===== src/rtl/alu_4_bit_pkg.sv =====
// rtl/alu_4_bit_pkg.sv - width constant and opcode enum for the 4-bit ALU
package alu_4_bit_pkg;

    localparam int ALU_WIDTH = 4;

    typedef enum logic [3:0] {
        OP_ADD  = 4'b0000,
        OP_ADC  = 4'b0001,
        OP_SUB  = 4'b0010,
        OP_SBB  = 4'b0011,
        OP_INC  = 4'b0100,
        OP_DEC  = 4'b0101,
        OP_AND  = 4'b0110,
        OP_OR   = 4'b0111,
        OP_XOR  = 4'b1000,
        OP_NOT  = 4'b1001,
        OP_NAND = 4'b1010,
        OP_NOR  = 4'b1011,
        OP_XNOR = 4'b1100,
        OP_SHL  = 4'b1101,
        OP_SHR  = 4'b1110,
        OP_PASS = 4'b1111
    } alu_op_e;

endpackage


===== src/rtl/alu_4_bit_if.sv =====
// rtl/alu_4_bit_if.sv - operand/opcode/result bundle between a driver and the ALU
interface alu_4_bit_if;
    import alu_4_bit_pkg::*;

    logic [ALU_WIDTH-1:0] Data_A_In;
    logic [ALU_WIDTH-1:0] Data_B_In;
    logic                 Carry_Borrowb_In;
    logic [3:0]           Operation_Select_In;
    logic [ALU_WIDTH-1:0] Result_Out;
    logic                 Carry_Out;

    modport master (
        output Data_A_In, Data_B_In, Carry_Borrowb_In, Operation_Select_In,
        input  Result_Out, Carry_Out
    );

    modport slave (
        input  Data_A_In, Data_B_In, Carry_Borrowb_In, Operation_Select_In,
        output Result_Out, Carry_Out
    );

endinterface


===== src/rtl/alu_4_bit_adder.sv =====
// rtl/alu_4_bit_adder.sv - ripple-carry adder shared by all arithmetic opcodes
module alu_4_bit_adder
    import alu_4_bit_pkg::*;
(
    input  logic [ALU_WIDTH-1:0] a,
    input  logic [ALU_WIDTH-1:0] b,
    input  logic                 cin,
    output logic [ALU_WIDTH-1:0] sum,
    output logic                 cout
);

    logic [ALU_WIDTH:0] carry;

    assign carry[0] = cin;

    for (genvar i = 0; i < ALU_WIDTH; i++) begin : g_fa
        assign sum[i]     = a[i] ^ b[i] ^ carry[i];
        assign carry[i+1] = (a[i] & b[i]) | (carry[i] & (a[i] ^ b[i]));
    end

    assign cout = carry[ALU_WIDTH];

endmodule


===== src/rtl/alu_4_bit.sv =====
// rtl/alu_4_bit.sv - registered 4-bit ALU, one operation per clock, 1-cycle latency
module alu_4_bit
    import alu_4_bit_pkg::*;
(
    input  logic        Clock_In,
    input  logic        Reset_In,
    alu_4_bit_if.slave  alu
);

    alu_op_e              op;
    logic [ALU_WIDTH-1:0] add_b;
    logic                 add_cin;
    logic [ALU_WIDTH-1:0] add_sum;
    logic                 add_cout;
    logic [ALU_WIDTH-1:0] result_d;
    logic                 carry_d;
    logic [ALU_WIDTH-1:0] result_q;
    logic                 carry_q;

    assign op = alu_op_e'(alu.Operation_Select_In);

    // Subtraction is A + ~B + cin; INC/DEC reuse the adder with constant 1 / all-ones.
    always_comb begin
        add_b   = alu.Data_B_In;
        add_cin = 1'b0;
        case (op)
            OP_ADC:  add_cin = alu.Carry_Borrowb_In;
            OP_SUB:  begin add_b = ~alu.Data_B_In; add_cin = 1'b1; end
            OP_SBB:  begin add_b = ~alu.Data_B_In; add_cin = alu.Carry_Borrowb_In; end
            OP_INC:  add_b = 4'b0001;
            OP_DEC:  add_b = 4'b1111;
            default: ;
        endcase
    end

    alu_4_bit_adder u_adder (
        .a    (alu.Data_A_In),
        .b    (add_b),
        .cin  (add_cin),
        .sum  (add_sum),
        .cout (add_cout)
    );

    always_comb begin
        result_d = '0;
        carry_d  = 1'b0;
        unique case (op)
            OP_ADD, OP_ADC, OP_SUB, OP_SBB, OP_INC, OP_DEC: begin
                result_d = add_sum;
                carry_d  = add_cout;
            end
            OP_AND:  result_d = alu.Data_A_In & alu.Data_B_In;
            OP_OR:   result_d = alu.Data_A_In | alu.Data_B_In;
            OP_XOR:  result_d = alu.Data_A_In ^ alu.Data_B_In;
            OP_NOT:  result_d = ~alu.Data_A_In;
            OP_NAND: result_d = ~(alu.Data_A_In & alu.Data_B_In);
            OP_NOR:  result_d = ~(alu.Data_A_In | alu.Data_B_In);
            OP_XNOR: result_d = ~(alu.Data_A_In ^ alu.Data_B_In);
            OP_SHL: begin
                result_d = {alu.Data_A_In[ALU_WIDTH-2:0], 1'b0};
                carry_d  = alu.Data_A_In[ALU_WIDTH-1];
            end
            OP_SHR: begin
                result_d = {1'b0, alu.Data_A_In[ALU_WIDTH-1:1]};
                carry_d  = alu.Data_A_In[0];
            end
            OP_PASS: result_d = alu.Data_A_In;
        endcase
    end

    always_ff @(posedge Clock_In or posedge Reset_In) begin
        if (Reset_In) begin
            result_q <= '0;
            carry_q  <= 1'b0;
        end else begin
            result_q <= result_d;
            carry_q  <= carry_d;
        end
    end

    assign alu.Result_Out = result_q;
    assign alu.Carry_Out  = carry_q;

endmodule


===== src/flat_wrapper.sv =====
// flat-port wrapper written by rule: the top's interface ports become plain ports
module alu_4_bit_flat import alu_4_bit_pkg::*;
  (Clock_In, Reset_In, alu_Data_A_In, alu_Data_B_In, alu_Carry_Borrowb_In, alu_Operation_Select_In, alu_Result_Out, alu_Carry_Out);
  alu_4_bit_if alu_i ();
  input  logic Clock_In;
  input  logic Reset_In;
  input wire logic [$bits(alu_i.Data_A_In)-1:0] alu_Data_A_In;
  input wire logic [$bits(alu_i.Data_B_In)-1:0] alu_Data_B_In;
  input wire logic [$bits(alu_i.Carry_Borrowb_In)-1:0] alu_Carry_Borrowb_In;
  input wire logic [$bits(alu_i.Operation_Select_In)-1:0] alu_Operation_Select_In;
  output wire logic [$bits(alu_i.Result_Out)-1:0] alu_Result_Out;
  output wire logic [$bits(alu_i.Carry_Out)-1:0] alu_Carry_Out;
  assign alu_i.Data_A_In = alu_Data_A_In;
  assign alu_i.Data_B_In = alu_Data_B_In;
  assign alu_i.Carry_Borrowb_In = alu_Carry_Borrowb_In;
  assign alu_i.Operation_Select_In = alu_Operation_Select_In;
  assign alu_Result_Out = alu_i.Result_Out;
  assign alu_Carry_Out = alu_i.Carry_Out;
  alu_4_bit u_core (.Clock_In(Clock_In), .Reset_In(Reset_In), .alu(alu_i));
endmodule

===== config.mk =====
export PLATFORM = asap7
export DESIGN_NAME = alu_4_bit_flat
export DESIGN_NICKNAME = d
export VERILOG_FILES = /design/src/rtl/alu_4_bit_pkg.sv /design/src/rtl/alu_4_bit_if.sv /design/src/rtl/alu_4_bit_adder.sv /design/src/rtl/alu_4_bit.sv /design/src/flat_wrapper.sv
export SDC_FILE = /design/constraint.sdc
export NUM_CORES = 1
export LEC_CHECK = 0
export BUFFER_PORTS_ARGS = -buffer_cell BUFx2_ASAP7_75t_R
export CORE_ASPECT_RATIO = 0.9
export CORE_MARGIN = 2
export CORE_UTILIZATION = 35
export CORNER = TC
export DETAILED_ROUTE_END_ITERATION = 12
export GPL_ROUTABILITY_DRIVEN = 0
export PLACE_DENSITY = 0.67
export SYNTH_ARGS = -nofsm -noshare
export SYNTH_HDL_FRONTEND = slang
export SYNTH_SLANG_ARGS = --single-unit

===== constraint.sdc =====
# times in ps, capacitances in fF
create_clock -name Clock_In -period 927 [get_ports Clock_In]
set_clock_uncertainty 10 [all_clocks]
set_input_delay 185.4 -clock Clock_In [delete_from_list [all_inputs] [get_ports Clock_In]]
set_output_delay 185.4 -clock Clock_In [all_outputs]
set_load 5 [all_outputs]

===== asap7_excerpts/config.mk =====
# From asap7/config.mk (excerpt)
# The design's config.mk overrides what is set with ?=.
export DONT_USE_CELLS          = *x1p*_ASAP7* *xp*_ASAP7*
export DONT_USE_CELLS          += SDF* ICG*
export MIN_ROUTING_LAYER       ?= M2
export MIN_CLK_ROUTING_LAYER   ?= M4
export MAX_ROUTING_LAYER       ?= M7

===== asap7_excerpts/tech.lef =====
# From asap7/lef/asap7_tech_1x_201209.lef (excerpt)
LAYER M2
  TYPE ROUTING ;
  DIRECTION HORIZONTAL ;
  WIDTH 0.018 ;
  PITCH 0.045 0.036 ;
END M2
LAYER M3
  TYPE ROUTING ;
  DIRECTION VERTICAL ;
  PITCH 0.036 ;
  WIDTH 0.018 ;
END M3
LAYER M4
  TYPE ROUTING ;
  DIRECTION HORIZONTAL ;
  PITCH 0.048 ;
  WIDTH 0.024 ;
END M4
LAYER M5
  TYPE ROUTING ;
  DIRECTION VERTICAL ;
  PITCH 0.048 ;
  WIDTH 0.024 ;
END M5
LAYER M6
  TYPE ROUTING ;
  DIRECTION HORIZONTAL ;
  PITCH 0.064 ;
  WIDTH 0.032 ;
END M6
LAYER M7
  TYPE ROUTING ;
  DIRECTION VERTICAL ;
  PITCH 0.064 ;
  WIDTH 0.032 ;
  TYPE ROUTING ;
  DIRECTION VERTICAL ;
END M7
# From asap7/lef/asap7sc7p5t_28_R_1x_220121a.lef (excerpt)
SITE asap7sc7p5t
  CLASS CORE ;
  SIZE 0.054 BY 0.270 ;
END asap7sc7p5t

===== asap7_excerpts/setRC.tcl =====
# From asap7/setRC.tcl (excerpt)
# Resistance in kohm and capacitance in fF, per um of wire. Final timing uses extracted values instead.
set_layer_rc -layer M2 -resistance 4.62311E-02 -capacitance 1.84542E-01
set_layer_rc -layer M3 -resistance 3.63251E-02 -capacitance 1.53955E-01
set_layer_rc -layer M4 -resistance 2.03083E-02 -capacitance 1.89434E-01
set_layer_rc -layer M5 -resistance 1.93005E-02 -capacitance 1.71593E-01
set_layer_rc -layer M6 -resistance 1.18619E-02 -capacitance 1.76146E-01
set_layer_rc -layer M7 -resistance 1.25311E-02 -capacitance 1.47030E-01
set_wire_rc -signal -resistance 3.23151E-02 -capacitance 1.73323E-01
set_wire_rc -clock -resistance 5.13971E-02 -capacitance 1.44549E-01

===== asap7_excerpts/cells.lib =====
/* An excerpt, not the whole library; the values are those that the flow read. It holds, for a
   selection of cell families, the type with the most total area after synthesis of run 1. It also
   covers part of the worst setup path after layout of run 1. Some of that path's arcs have their
   delay table, with only the index points near the path's slews and loads. Of an arc's conditions,
   only those that set its delay on the path are kept. The other tables are samples, cut to their
   first index points. Units and nominal conditions, the same in each file, are given once.
   Everything else is left out. */
/* asap7/lib/NLDM/asap7sc7p5t_AO_RVT_TT_nldm_211120.lib.gz */
library (asap7sc7p5t_AO_RVT_TT_nldm_211120) {
  delay_model : table_lookup;
  capacitive_load_unit (1,ff);
  leakage_power_unit : "1pW";
  time_unit : "1ps";
  voltage_unit : "1V";
  input_threshold_pct_fall : 50;
  input_threshold_pct_rise : 50;
  nom_temperature : 25;
  nom_voltage : 0.7;
  output_threshold_pct_fall : 50;
  output_threshold_pct_rise : 50;
  slew_lower_threshold_pct_fall : 10;
  slew_lower_threshold_pct_rise : 10;
  slew_upper_threshold_pct_fall : 90;
  slew_upper_threshold_pct_rise : 90;
  operating_conditions (PVT_0P7V_25C) {
    process : 1;
    temperature : 25;
    voltage : 0.7;
  }
  lu_table_template (delay_template_7x7_x1) {
    variable_1 : input_net_transition;
    variable_2 : total_output_net_capacitance;
  }
  cell (AO21x1_ASAP7_75t_R) {
    area : 0.08748;
    leakage_power () {
      value : 121.333;
    }
    pin (Y) {
      direction : output;
      function : "(A1 * A2) + (B)";
      max_capacitance : 46.08;
    }
    pin (A1) {
      direction : input;
      capacitance : 0.556025;
      rise_capacitance : 0.556025;
      fall_capacitance : 0.547479;
    }
    pin (A2) {
      direction : input;
      capacitance : 0.57002;
      rise_capacitance : 0.57002;
      fall_capacitance : 0.56961;
    }
    pin (B) {
      direction : input;
      capacitance : 0.570737;
      rise_capacitance : 0.56451;
      fall_capacitance : 0.570737;
    }
  }
  cell (AO32x1_ASAP7_75t_R) {
    area : 0.11664;
    pin (Y) {
      direction : output;
      function : "(A1 * A2 * A3) + (B1 * B2)";
      max_capacitance : 46.08;
      timing () {
        related_pin : "B2";
        timing_sense : positive_unate;
        timing_type : combinational;
        when : "(A1 * A2 * !A3 * B1)";
        cell_fall (delay_template_7x7_x1) {
          index_1 ("20, 40");
          index_2 ("0.72, 1.44, 2.88");
          values ( \
            "33.2229, 36.674, 42.4203", \
            "39.9461, 43.3726, 49.0534" \
          );
        }
      }
    }
    pin (A1) {
      direction : input;
      capacitance : 0.502399;
      rise_capacitance : 0.498511;
      fall_capacitance : 0.502399;
    }
    pin (A2) {
      direction : input;
      capacitance : 0.416872;
      rise_capacitance : 0.416872;
      fall_capacitance : 0.413182;
    }
    pin (A3) {
      direction : input;
      capacitance : 0.465327;
      rise_capacitance : 0.465327;
      fall_capacitance : 0.461051;
    }
    pin (B1) {
      direction : input;
      capacitance : 0.443051;
      rise_capacitance : 0.443051;
      fall_capacitance : 0.443037;
    }
    pin (B2) {
      direction : input;
      capacitance : 0.401133;
      rise_capacitance : 0.401133;
      fall_capacitance : 0.395474;
    }
  }
}
/* asap7/lib/NLDM/asap7sc7p5t_INVBUF_RVT_TT_nldm_220122.lib.gz */
library (asap7sc7p5t_INVBUF_RVT_TT_nldm_211120) {
  lu_table_template (delay_template_7x7_x1) {
    variable_1 : input_net_transition;
    variable_2 : total_output_net_capacitance;
  }
  cell (BUFx2_ASAP7_75t_R) {
    area : 0.0729;
    pin (Y) {
      direction : output;
      function : "A";
      max_capacitance : 92.16;
      timing () {
        related_pin : "A";
        timing_sense : positive_unate;
        timing_type : combinational;
        cell_rise (delay_template_7x7_x1) {
          index_1 ("5, 10");
          index_2 ("11.52, 23.04");
          values ( \
            "38.1179, 60.9729", \
            "39.8884, 62.7182" \
          );
        }
      }
    }
    pin (A) {
      direction : input;
      capacitance : 0.534279;
      rise_capacitance : 0.534279;
      fall_capacitance : 0.53423;
    }
  }
  cell (INVx1_ASAP7_75t_R) {
    area : 0.04374;
    pin (Y) {
      direction : output;
      function : "!A";
      max_capacitance : 46.08;
      timing () {
        related_pin : "A";
        timing_sense : negative_unate;
        timing_type : combinational;
        cell_fall (delay_template_7x7_x1) {
          index_1 ("10, 20, 40, 80");
          index_2 ("1.44, 2.88");
          values ( \
            "10.1596, 14.8368", \
            "13.3743, 18.4017", \
            "17.8226, 24.5832", \
            "23.7179, 33.1966" \
          );
        }
      }
    }
    pin (A) {
      direction : input;
      capacitance : 0.619928;
      rise_capacitance : 0.619928;
      fall_capacitance : 0.619647;
    }
  }
}
/* asap7/lib/NLDM/asap7sc7p5t_OA_RVT_TT_nldm_211120.lib.gz */
library (asap7sc7p5t_OA_RVT_TT_nldm_211120) {
  cell (OA211x2_ASAP7_75t_R) {
    area : 0.11664;
    leakage_power () {
      value : 158.446;
    }
    pin (Y) {
      direction : output;
      function : "(A1 * B * C) + (A2 * B * C)";
      max_capacitance : 92.16;
    }
    pin (A1) {
      direction : input;
      capacitance : 0.488092;
      rise_capacitance : 0.483123;
      fall_capacitance : 0.488092;
    }
    pin (A2) {
      direction : input;
      capacitance : 0.516908;
      rise_capacitance : 0.516651;
      fall_capacitance : 0.516908;
    }
    pin (B) {
      direction : input;
      capacitance : 0.393812;
      rise_capacitance : 0.393812;
      fall_capacitance : 0.387549;
    }
    pin (C) {
      direction : input;
      capacitance : 0.404454;
      rise_capacitance : 0.404454;
      fall_capacitance : 0.395856;
    }
  }
}
/* asap7/lib/NLDM/asap7sc7p5t_SEQ_RVT_TT_nldm_220123.lib */
library (asap7sc7p5t_SEQ_RVT_TT_nldm_220123) {
  power_lut_template (passive_power_template_7x1) {
    variable_1 : input_transition_time;
  }
  cell (DFFASRHQNx1_ASAP7_75t_R) {
    area : 0.37908;
    leakage_power () {
      value : 288.555;
    }
    pin (QN) {
      direction : output;
      function : "IQN";
      max_capacitance : 46.08;
    }
    pin (CLK) {
      direction : input;
      capacitance : 0.462899;
      rise_capacitance : 0.462899;
      fall_capacitance : 0.461096;
      internal_power () {
        when : "(!D * !RESETN * !SETN * !QN)";
        rise_power (passive_power_template_7x1) {
          index_1 ("5, 10");
          values ( \
            "0.267014, 0.264108" \
          );
        }
      }
    }
    pin (D) {
      direction : input;
      capacitance : 0.561679;
      rise_capacitance : 0.561679;
      fall_capacitance : 0.558755;
    }
    pin (RESETN) {
      direction : input;
      capacitance : 0.73979;
      rise_capacitance : 0.73979;
      fall_capacitance : 0.737324;
    }
    pin (SETN) {
      direction : input;
      capacitance : 1.07945;
      rise_capacitance : 1.07724;
      fall_capacitance : 1.07945;
    }
    ff (IQN,IQNN) {
      clear : "!SETN";
      clocked_on : "CLK";
      next_state : "!D";
      preset : "!RESETN";
    }
  }
}
/* asap7/lib/NLDM/asap7sc7p5t_SIMPLE_RVT_TT_nldm_211120.lib.gz */
library (asap7sc7p5t_SIMPLE_RVT_TT_nldm_211120) {
  lu_table_template (delay_template_7x7_x1) {
    variable_1 : input_net_transition;
    variable_2 : total_output_net_capacitance;
  }
  cell (FAx1_ASAP7_75t_R) {
    area : 0.20412;
    leakage_power () {
      value : 212.189;
    }
    pin (CON) {
      direction : output;
      function : "(!A * !B) + (!A * !CI) + (!B * !CI)";
      max_capacitance : 46.08;
      timing () {
        related_pin : "CI";
        timing_sense : negative_unate;
        timing_type : combinational;
        when : "(!A * B)";
        cell_rise (delay_template_7x7_x1) {
          index_1 ("10, 20, 40, 80");
          index_2 ("0.72, 1.44");
          values ( \
            "20.0723, 25.8776", \
            "23.0903, 28.9828", \
            "29.4827, 35.5839", \
            "38.4409, 46.6601" \
          );
        }
      }
    }
    pin (SN) {
      direction : output;
      function : "(A * B * !CI) + (A * !B * CI) + (!A * B * CI) + (!A * !B * !CI)";
      max_capacitance : 46.08;
    }
    pin (A) {
      direction : input;
      capacitance : 1.82696;
      rise_capacitance : 1.82329;
      fall_capacitance : 1.82696;
    }
    pin (B) {
      direction : input;
      capacitance : 1.99671;
      rise_capacitance : 1.99586;
      fall_capacitance : 1.99671;
    }
    pin (CI) {
      direction : input;
      capacitance : 1.49446;
      rise_capacitance : 1.4923;
      fall_capacitance : 1.49446;
    }
  }
  cell (OR3x1_ASAP7_75t_R) {
    area : 0.08748;
    pin (Y) {
      direction : output;
      function : "(A) + (B) + (C)";
      max_capacitance : 46.08;
      timing () {
        related_pin : "B";
        timing_sense : positive_unate;
        timing_type : combinational;
        cell_fall (delay_template_7x7_x1) {
          index_1 ("10, 20");
          index_2 ("0.72, 1.44, 2.88");
          values ( \
            "28.5706, 32.1562, 38.094", \
            "30.9661, 34.5532, 40.4876" \
          );
        }
      }
    }
    pin (A) {
      direction : input;
      capacitance : 0.591509;
      rise_capacitance : 0.591509;
      fall_capacitance : 0.589412;
    }
    pin (B) {
      direction : input;
      capacitance : 0.553062;
      rise_capacitance : 0.541743;
      fall_capacitance : 0.553062;
    }
    pin (C) {
      direction : input;
      capacitance : 0.553348;
      rise_capacitance : 0.540973;
      fall_capacitance : 0.553348;
    }
  }
}

The excerpt's cells in the synthesized netlist of run 1.
Instances and area: DFFASRHQNx1 (number 5, area of all instances 1.895 sq um); AO21x1 (number 12, area of all instances 1.050 sq um); OA211x2 (number 9, area of all instances 1.050 sq um); FAx1 (number 4, area of all instances 0.816 sq um); INVx1 (number 18, area of all instances 0.787 sq um); AO32x1 (number 6, area of all instances 0.700 sq um); OR3x1 (number 6, area of all instances 0.525 sq um); BUFx2 (number 6, area of all instances 0.437 sq um); types not in the excerpt (24) (number 76, area of all instances 7.713 sq um); total (number 142, area of all instances 14.974 sq um).

Worst setup path after layout of run 1, arc by arc. Loads are pin plus wire capacitance. Wire resistance can move a delay away from a plain table lookup.

Path kind: input port to flip-flop. Arrival at the input port: 185.4 ps.

Arcs: BUFx2 (pins A -> Y, edge in and out rise -> rise, input wire delay 0.0 ps, slew at the input 0.1 ps, fanout 24, load capacitance 18.88 fF, arc delay 48.2 ps); NOR2x1 (pins A -> Y, edge in and out rise -> fall, input wire delay 4.0 ps, slew at the input 93.8 ps, fanout 6, load capacitance 5.97 fF, arc delay 54.6 ps); AND2x2 (pins B -> Y, edge in and out fall -> fall, input wire delay 0.4 ps, slew at the input 62.6 ps, fanout 1, load capacitance 0.83 fF, arc delay 34.5 ps); AO21x1 (pins B -> Y, edge in and out fall -> fall, input wire delay 0.1 ps, slew at the input 9.8 ps, fanout 1, load capacitance 0.65 fF, arc delay 21.7 ps); AO21x1 (pins A2 -> Y, edge in and out fall -> fall, input wire delay 0.0 ps, slew at the input 11.1 ps, fanout 1, load capacitance 1.56 fF, arc delay 24.0 ps); FAx1 (pins CI -> CON, edge in and out fall -> rise, input wire delay 0.1 ps, slew at the input 16.7 ps, fanout 1, load capacitance 0.71 fF, arc delay 22.0 ps); INVx1 (pins A -> Y, edge in and out rise -> fall, input wire delay 0.0 ps, slew at the input 34.6 ps, fanout 1, load capacitance 2.05 fF, arc delay 19.3 ps); FAx1 (pins B -> CON, edge in and out fall -> rise, input wire delay 0.1 ps, slew at the input 22.2 ps, fanout 1, load capacitance 0.67 fF, arc delay 25.5 ps); INVx1 (pins A -> Y, edge in and out rise -> fall, input wire delay 0.0 ps, slew at the input 37.3 ps, fanout 1, load capacitance 1.65 fF, arc delay 18.1 ps); FAx1 (pins CI -> CON, edge in and out fall -> rise, input wire delay 0.1 ps, slew at the input 20.3 ps, fanout 1, load capacitance 0.67 fF, arc delay 22.8 ps); INVx1 (pins A -> Y, edge in and out rise -> fall, input wire delay 0.0 ps, slew at the input 36.6 ps, fanout 1, load capacitance 2.03 fF, arc delay 19.7 ps); FAx1 (pins B -> CON, edge in and out fall -> rise, input wire delay 0.0 ps, slew at the input 22.6 ps, fanout 1, load capacitance 0.48 fF, arc delay 24.1 ps); FAx1 (pins CON -> SN, edge in and out rise -> fall, input wire delay 0.0 ps, slew at the input 35.7 ps, fanout 1, load capacitance 0.44 fF, arc delay 15.6 ps); AO32x1 (pins B2 -> Y, edge in and out fall -> fall, input wire delay 0.0 ps, slew at the input 24.3 ps, fanout 1, load capacitance 0.71 fF, arc delay 34.6 ps); OR3x1 (pins B -> Y, edge in and out fall -> fall, input wire delay 0.1 ps, slew at the input 12.0 ps, fanout 1, load capacitance 0.61 fF, arc delay 28.5 ps); AO21x1 (pins B -> Y, edge in and out fall -> fall, input wire delay 0.0 ps, slew at the input 11.0 ps, fanout 1, load capacitance 0.62 fF, arc delay 21.9 ps).

Arrival: 625.5 ps. Required time: 944.9 ps. Slack: 319.4 ps.

==> out/summary.txt, run 1 <==
Status: complete, no violations
Most frequent cells in the layout: 23 x BUFx2, 18 x INVx1, 12 x AO21x1
Most common cell after layout, fill and taps aside: BUFx2
FFs w/ async S/R, synth: 1.00
Buffers and inverters on the worst path: 4
CP dominant cell by count: FAx1
CTS tree: built
Final min period: 608 ps
Crit-path max FO: 24
Share of cells above drive strength 1: 0.400
First-pass GRT wire length: 563 um
Vias in the first global route: 1181
Largest net degree at the start of global routing: 25
Yosys cell types: 32
Logic pwr share: 0.591
Leak Pwr: 11.4 nW
Avg WL per Cell: 1.70 um
Worst slew pin tran: 94.6 ps
Internal power: 0.0000198 W
First-pass DRT Iterations: 4
Total negative slack: 0 ps
RSZ-0062 raised after global routing: no
Slew HR: 0.704
Row count: 22
DPL Wire Length: 255 um
Syn Area/Cell: 0.105 sq um
P per Cell Area: 1990 mW/mm^2
Worst EP required: 945 ps
Period utilization: 0.655
WP data arrival: 625 ps
CP startpoint: alu_Operation_Select_In[2]
Cell chain of the critical path: BUFx2, NOR2x1, AND2x2, AO21x1, AO21x1, FAx1, INVx1, FAx1, INVx1, FAx1, INVx1, FAx1, AO32x1, OR3x1, AO21x1
# DRC: 0
Die ar.: 111 sq um
Post-cts resize count: 0
Setup Crit Path Kind: in -> reg
Initial DRC Count: 59
Synth area leader: DFFASRHQNx1
Ys flop type: DFFASRHQNx1
Htree depth: 1
Final hold vios: 0
Place WS: 286 ps
Sw Share: 0.409
Nets: 175
Ports: 20
Switch Pwr: 0.0000137 W
Nature of the critical path startpoint: input port
Floorplan core area: 40.4 sq um
CP endpoint kind: register
MaxCap Viol Count: 0
Final WL: 338 um
Clock tree buffer depth: 2
Die Wd: 10.9 um
Synth area leaders: DFFASRHQNx1 13%, AO21x1 7.0%, OA211x2 7.0%
GR Util All Layers: 0.0374
F_max: 1.65 GHz
Post-route insts no fill: 199
Area Overhead vs Synth: 12.4%
Starting Density: 0.370
Synthesized flop and latch total: 5
Via density per instance: 6.78
Synth top area share: 0.127
Synth warn: 1
Kind of cell adding the most delay to the critical path: simple AND/OR/NAND/NOR gates
CP peak stage delay: 55 ps
GRT overflow: 0
Sequential area share after synthesis: 0.127
Routed vias: 1350
Sequential Power Share: 0.208
Clock share of power: 0.201
Num CTS Buffers: 3
Number of cells after detailed placement: 195
Maximum VDD drop: 0.437 mV
Final setup viols: 0
CTS Sinks: 5
Root Buffer: BUFx2
Buffers on Ports: 19
Pins Over Slew Limit: 0
Cts hold-fix bufs: 0
Slowest CP cell: NOR2x1
Post-synthesis instance area: 15.0 sq um
Antenna diodes: 0
Worst min path class: in -> async
Fin worst setup slack: 319 ps
Die H: 10.2 um
Post-Syn Instances: 142
Clock transition at path regs: 11 ps
Post-CTS setup buffers: 0
Antenna Nets Post-Route: 0
## power by group through the flow
stage          registers, W  logic [W]  clock network [W]
2_1_floorplan    0.00000702  0.0000172                  0
3_3_place_gp     0.00000703  0.0000197                  0
3_5_place_dp     0.00000705  0.0000198                  0
4_1_cts          0.00000695  0.0000199         0.00000687
5_1_grt          0.00000698  0.0000208         0.00000732
6_report         0.00000695  0.0000198         0.00000674
## path summary, 6_finish.rpt
check / to / slack (ps) / cells after the start
worst min-delay path: u_core.alu.Result_Out[1] / 146 / 2
max in group asynchronous: u_core.alu.Result_Out[2] / 750 / 2
worst max-delay path: u_core.alu.Result_Out[3] / 319 / 15
min in group Clock_In: u_core.alu.Result_Out[3] / 195 / 2
## flip-flops by register name (all words and copies together) (netlist names)
register	flops
u_core.alu.Carry_Out	1
u_core.alu.Result_Out	4
## kinds of logic after synthesis
group / count (synthesis) / share of synthesized area
xor+xnor: 3 / 0.0321
other cells: 1 / 0.00292
compound gates: 45 / 0.336
buf+inv: 37 / 0.158
flops: 5 / 0.127
fa+ha+maj: 5 / 0.0633
simple gates: 46 / 0.281
## stage by stage
step                utilization  hold WS (ps)  total power, W  area (sq um)
global placement          0.409           183       0.0000267          16.5
detailed placement        0.409           184       0.0000269          16.5
global route              0.416           144       0.0000351          16.8
CTS                       0.416           146       0.0000337          16.8
finish                    0.416           146       0.0000335          16.8
floorplan                     -           165       0.0000242          15.1
## synth_stat cells, types with 2 or more instances
library cell and number:
OR4x1 2, NAND2x1 5, AO21x1 12, OR3x1 6, OA22x2 2, OA21x2 7, DFFASRHQNx1 5, OAI22x1 3
AO32x1 6, INVx2 5, OR2x2 2, AO22x1 2, BUFx2 6, FAx1 4, NOR2x1 5, AND2x2 9
OA211x2 9, XNOR2x2 2, AND4x1 7, AND3x1 8, INVx1 18, BUFx3 4, BUFx4f 3, AOI21x1 2
## area by class of cell
| type | count | area (sq um) |
|---|---|---|
| clock buffers | 4 | 0.292 |
| fillers | 217 | 23.6 |
| inverters | 23 | 1.08 |
| multi-input cells | 99 | 10.7 |
| flip-flops and latches | 5 | 1.90 |
| well taps | 44 | 1.28 |
| tie cells | 5 | 0.219 |
| repair buffers | 19 | 1.39 |
## per-layer routing
layer	vias to the layer above	GRT usage	wire length, um
M7	-	0	0
M6	0	0	0
M5	0	0.0146	16
M4	13	0.0127	36
M3	87	0.0646	149
M2	733	0.0898	136
M1	517	-	-
Power figures use the tool's default switching activity.
==> run 2, diff against run 1 <==
clock period = 617 ps   (was 927 ps; I/O delays follow)
==> run 2 against run 1 <==
Effect of this change:
- sequential power rose by 50%
- routed wire length grew 0.59%
- non-clock buffer count is 3 higher
- flip-flop and latch count stayed put
- worst hold slack lost 62 ps
==> out/summary.txt, run 2 (synthesized netlist as in run 1, its figures left out) <==
Largest net degree at the start of global routing: 21 (-16%)
Final hold vios: 0 (unchanged)
Most frequent cells in the layout: 23 x BUFx2, 18 x INVx1, 12 x AO21x1
Slowest CP cell: BUFx2
Period utilization: 0.804
DPL Wire Length: 269 um (+5.6%)
Via density per instance: 6.57 (-3.2%)
Die ar.: 111 sq um (unchanged)
Final Core Density: 0.423 (+0.00649)
Root Buffer: BUFx2
Maximum VDD drop: 0.592 mV (+35%)
Internal power: 0.0000301 W (+52%)
First-pass GRT wire length: 549 um (-2.5%)
Ports: 20 (unchanged)
Row count: 22 (unchanged)
Setup Crit Path Kind: in -> reg
Hold WS: 83.8 ps (-62.2 ps)
Crit-path max FO: 20 (-17%)
CP startpoint: alu_Operation_Select_In[3]
Post-cts resize count: 0 (unchanged)
Post-CTS setup buffers: 0 (unchanged)
CP dominant cell by count: FAx1
Die H: 10.2 um (unchanged)
Total power: 0.0000508 W (+52%)
Worst slew pin tran: 87.0 ps (-7.58 ps)
# DRC: 0 (unchanged)
Die Wd: 10.9 um (unchanged)
Logic pwr share: 0.594 (+0.003)
Routed vias: 1327 (-1.7%)
Status: complete, no violations
Leak Pwr: 11.7 nW (+2.9%)
GRT overflow: 0 (unchanged)
Final WL: 340 um (+0.59%)
Worst EP required: 635 ps (-310 ps)
Final min period: 496 ps
Nature of the critical path startpoint: input port
Clock transition at path regs: 12 ps (about the same)
Cell chain of the critical path: BUFx2, NOR2x1, AND2x2, AO21x1, AO21x1, FAx1, INVx1, FAx1, INVx1, FAx1, INVx1, FAx1, AO32x1, OR3x1, AO21x1
GR Util All Layers: 0.0370 (-0.000376)
Total negative slack: 0 ps (unchanged)
CP peak stage delay: 41 ps (-13 ps)
Num CTS Buffers: 3 (unchanged)
P per Cell Area: 2970 mW/mm^2 (+49%)
RSZ-0062 raised after global routing: no
CP endpoint kind: register
Vias in the first global route: 1208 (+2.3%)
Cts hold-fix bufs: 0 (unchanged)
Floorplan core area: 40.4 sq um (unchanged)
Switch Pwr: 0.0000207 W (+51%)
MaxCap Viol Count: 0 (unchanged)
Initial DRC Count: 56 (-5.1%)
Htree depth: 1 (unchanged)
Max reg flops: 4 (unchanged)
First-pass DRT Iterations: 4 (unchanged)
Worst setup path endpoint: u_core.alu.Result_Out[3]
CTS Sinks: 5 (unchanged)
Clock share of power: 0.201 (about the same)
Pins Over Slew Limit: 0 (unchanged)
Area Overhead vs Synth: 14.1%
Starting Density: 0.370 (unchanged)
CTS tree: built
WP data arrival: 514 ps (-111 ps)
F_max: 2.01 GHz
Nets: 178 (+1.7%)
Final setup viols: 0 (unchanged)
Avg WL per Cell: 1.68 um (-0.90%)
Most common cell after layout, fill and taps aside: BUFx2
Clock tree buffer depth: 2 (unchanged)
Buffers on Ports: 19 (unchanged)
Antenna diodes: 0 (unchanged)
Share of cells above drive strength 1: 0.411 (+0.0114)
Sequential Power Share: 0.205 (-0.003)
Antenna Nets Post-Route: 0 (unchanged)
Sw Share: 0.408 (-0.000894)
Worst min path class: in -> async
Slew HR: 0.728 (+0.0237)
run 2: cell count changes in the layout (fill, tap and decap cells not counted):
cell,previous run,this run
BUFx3,0,3
run 2: area by class of cell:
type                            instances  area, sq um
Fill cell                             251         23.3
Clock buffer                            4        0.292
Tap cell                               44         1.28
Multi-Input combinational cell         99         10.7
Inverter                               23         1.08
Tie cell                                5        0.219
Sequential cell                         5         1.90
Timing Repair Buffer                   22         1.65
run 2: power by group through the flow:
stage          Combinational [W]  Clock [W]  Sequential, W
6_report               0.0000302  0.0000102      0.0000104
5_1_grt                0.0000317  0.0000107      0.0000105
4_1_cts                0.0000304  0.0000104      0.0000104
3_5_place_dp           0.0000304          0      0.0000106
3_3_place_gp           0.0000300          0      0.0000106
2_1_floorplan          0.0000258          0      0.0000105
run 2: how the worst min path moves through the flow:
stage,startpoint,to,slack (ps)
finish,Reset_In,u_core.alu.Result_Out[2],84
global route,Reset_In,u_core.alu.Result_Out[2],84
CTS,Reset_In,u_core.alu.Result_Out[1],84
detailed placement,Reset_In,u_core.alu.Result_Out[1],122
global placement,Reset_In,u_core.alu.Carry_Out,121
floorplan,Reset_In,u_core.alu.Carry_Out,103
run 2: stage by stage:
stage                     instances  worst slack [ps]  area (sq um)
after floorplan                 146               106          15.1
after global placement          198              85.9          16.8
after detailed placement        198              83.5          16.8
after CTS                       202               121          17.1
after global routing            202              99.3          17.1
final                           202               121          17.1
run 2: per-layer routing:
metal	wire, um	part of all wire	GRT usage	vias up
M4	49	0.14	0.0166	11
M3	155	0.46	0.0671	106
M2	120	0.35	0.0822	687
M6	0	0	0	0
M5	15	0.044	0.0142	0
M1	-	-	-	523
M7	0	0	0	-
run 2: critical path, delay by kind of cell:
family          cells  cell delay (ps)
fa+ha+maj           4              110
compound gates      4              102
buf+inv             4               99
simple gates        3               76
==> run 3, diff against run 2 <==
ABC_AREA = 1   (was not set)
PLACE_DENSITY = 0.66   (was 0.67)
clock period = 499 ps   (was 617 ps; I/O delays follow)
==> run 3 against run 2 <==
Effect of this change:
- first-iteration DRC count down 98%
- largest cell class unchanged
- clock power up 23%
- highest routed layer unchanged
- critical path depth up 3
- sequential share of layout area decreased by 1.4 points
- power up 25%
- routed wire length down 12%
- global-route usage is 0.37 points lower
- die area up 5.8%
- cell count up 9.4%
==> out/summary.txt, run 3 <==
Status: complete, no violations
Syn Area/Cell: 0.111 sq um (+5.7%)
Yosys cell types: 28 (-13%)
Post-synthesis instance area: 16.4 sq um (+9.4%)
RSZ-0062 raised after global routing: no
Final WL: 300 um (-12%)
First-pass DRT Iterations: 2 (-2)
Place WS: 7.25 ps (-76.2 ps)
MaxCap Viol Count: 0 (unchanged)
Clock share of power: 0.198 (-0.003)
FILL cells: 255 (+1.6%)
Routed vias: 1154 (-13%)
Die H: 10.5 um (+2.8%)
Nature of the critical path startpoint: input port
Initial DRC Count: 1 (-98%)
Clock transition at path regs: 12 ps (about the same)
Sequential Power Share: 0.200 (-0.005)
Synth area leaders: NAND2x1 13%, DFFASRHQNx1 12%, NOR2x1 11%
Die Wd: 11.2 um (+2.9%)
Internal power: 0.0000342 W (+14%)
Most common cell in the netlist: NAND2x1
Synthesized flop and latch total: 5 (unchanged)
F_max: 2.24 GHz
Setup Crit Path Kind: in -> reg
Maximum VDD drop: 0.650 mV (+9.8%)
Die ar.: 118 sq um (+5.8%)
Buffers on Ports: 19 (unchanged)
Total negative slack: 0 ps (unchanged)
Row count: 23 (+4.5%)
Synth top area share: 0.133 (+0.00687)
DPL Wire Length: 278 um (+3.0%)
Floorplan core area: 44.3 sq um (+9.5%)
Post-CTS setup buffers: 0 (unchanged)
Post-Syn Instances: 147 (+3.5%)
Share of cells above drive strength 1: 0.337 (-0.0742)
Worst slew pin tran: 68.3 ps (-18.7 ps)
Multi-input logic area: 12.6 sq um (+18%)
Root Buffer: BUFx2
Avg WL per Cell: 1.36 um (-19%)
Antenna Nets Post-Route: 0 (unchanged)
Sw Share: 0.461 (+0.0526)
Nets: 195 (+9.6%)
Ports: 20 (unchanged)
Via density per instance: 5.22 (-21%)
CTS Sinks: 5 (unchanged)
First-pass GRT wire length: 512 um (-6.7%)
Synth warn: 1 (unchanged)
Clock tree buffer depth: 2 (unchanged)
Final setup viols: 0 (unchanged)
Worst min path class: in -> async
Wire length on M4: 27 um (-45%)
Switch Pwr: 0.0000292 W (+41%)
Num CTS Buffers: 3 (unchanged)
CP endpoint kind: register
CTS tree: built
GRT overflow: 0 (unchanged)
Largest net degree at the start of global routing: 9 (-57%)
Slew HR: 0.786 (+0.0584)
Sequential Area: 1.90 sq um (unchanged)
Area Overhead vs Synth: 19.5%
CP startpoint: alu_Operation_Select_In[3]
Ys flop type: DFFASRHQNx1
Max reg flops: 4 (unchanged)
Pins Over Slew Limit: 0 (unchanged)
Cts hold-fix bufs: 0 (unchanged)
Number of cells after detailed placement: 217 (+9.6%)
Htree depth: 1 (unchanged)
Most frequent cells in the layout: 25 x NAND2x1, 23 x BUFx2, 21 x NOR2x1
FFs w/ async S/R, synth: 1.00 (unchanged)
Fin worst setup slack: 52.5 ps (-68.2 ps)
Synth area leader: NAND2x1
Leak Pwr: 13.2 nW (+12%)
M2 wire length: 127 um (+5.8%)
Sequential area share after synthesis: 0.116 (-0.0109)
# DRC: 0 (unchanged)
Post-route insts no fill: 221 (+9.4%)
P per Cell Area: 3240 mW/mm^2 (+9.0%)
Final hold vios: 0 (unchanged)
Synth top cells by count: 25 x NAND2x1, 21 x NOR2x1, 17 x INVx1, 9 x AOI21x1
Final min period: 446 ps
WP data arrival: 451 ps (-63 ps)
Vias in the first global route: 1101 (-8.9%)
Period utilization: 0.895
GR Util All Layers: 0.0333 (-0.00367)
Final Core Density: 0.442 (+0.0196)
Logic pwr share: 0.602 (+0.008)
Starting Density: 0.370 (about the same)
Most common cell after layout, fill and taps aside: NAND2x1
M3 routed wirelength: 134 um (-14%)
Antenna diodes: 0 (unchanged)
Crit-path max FO: 3 (-85%)
Worst EP required: 504 ps (-131 ps)
Post-cts resize count: 0 (unchanged)
-- run 3: changes by cell type after synthesis, sizes merged, moves of 7 or more --
cell	before	now
AO21	12	2
AOI21	2	9
BUF	14	5
OA21	7	0
NOR2	5	26
OAI21	0	8
NAND2	5	31
NOR3	0	8
AND4	7	0
-- run 3: routing by layer --
metal  vias up  share of wire  global-route usage
M7           -              0                   0
M6           0              0                   0
M5           0          0.037              0.0104
M4          11          0.090              0.0138
M3          45           0.45              0.0596
M2         598           0.42              0.0788
M1         500              -                   -
-- run 3: layout make-up --
type | count | area share
Timing Repair Buffer | 25 | 0.0975
Tie cell | 5 | 0.0112
Multi-Input combinational cell | 110 | 0.642
Sequential cell | 5 | 0.0968
Inverter | 26 | 0.0692
Clock buffer | 4 | 0.0149
Tap cell | 46 | 0.0685
-- run 3: final timing paths --
kind                                            end  slack (ps)  cells after the start
worst max-delay path       u_core.alu.Result_Out[3]          53                     18
worst min-delay path       u_core.alu.Result_Out[1]          60                      2
max in group asynchronous      u_core.alu.Carry_Out         408                      2
min in group Clock_In      u_core.alu.Result_Out[3]          86                      3
-- run 3: logic make-up (layout without fill, tap and decap cells) --
kind of cell,after synthesis,count (layout),share of synthesized area
adder cells (fa/ha/maj),4,4,0.0498
AO/OA/AOI/OAI,25,25,0.183
flip-flops,5,5,0.116
buffers and inverters,31,55,0.115
AND/OR/NAND/NOR,79,79,0.514
XOR/XNOR,2,2,0.0196
other,1,5,0.00267
-- run 3: worst max-delay path: stages --
cell and delay [ps]:
BUFx2 23, INVx5 13, NAND2x2 12, NOR2x2 11
AO21x1 21, NOR2x1 12, AO21x1 26, FAx1 22
INVx1 20, FAx1 26, INVx1 18, FAx1 23
INVx1 20, FAx1 45, NAND2x1 15, NAND2x1 18
AOI21x1 13, NAND3x1 14
-- run 3: through the flow --
step	cell area [sq um]	power (W)	hold slack, ps
6_report	19.6	0.0000635	60.4
5_1_grt	19.6	0.0000669	59.9
4_1_cts	19.6	0.0000642	60.7
3_5_place_dp	19.3	0.0000516	98.4
3_3_place_gp	19.3	0.0000514	97.9
2_1_floorplan	16.6	0.0000436	79.3
-- run 3: power by group through the flow --
stage                Clock, W  Combinational, W  Sequential [W]
floorplan                   0         0.0000308       0.0000128
global placement            0         0.0000386       0.0000128
detailed placement          0         0.0000387       0.0000129
CTS                 0.0000128         0.0000387       0.0000127
global route        0.0000137         0.0000404       0.0000128
finish              0.0000125         0.0000382       0.0000127
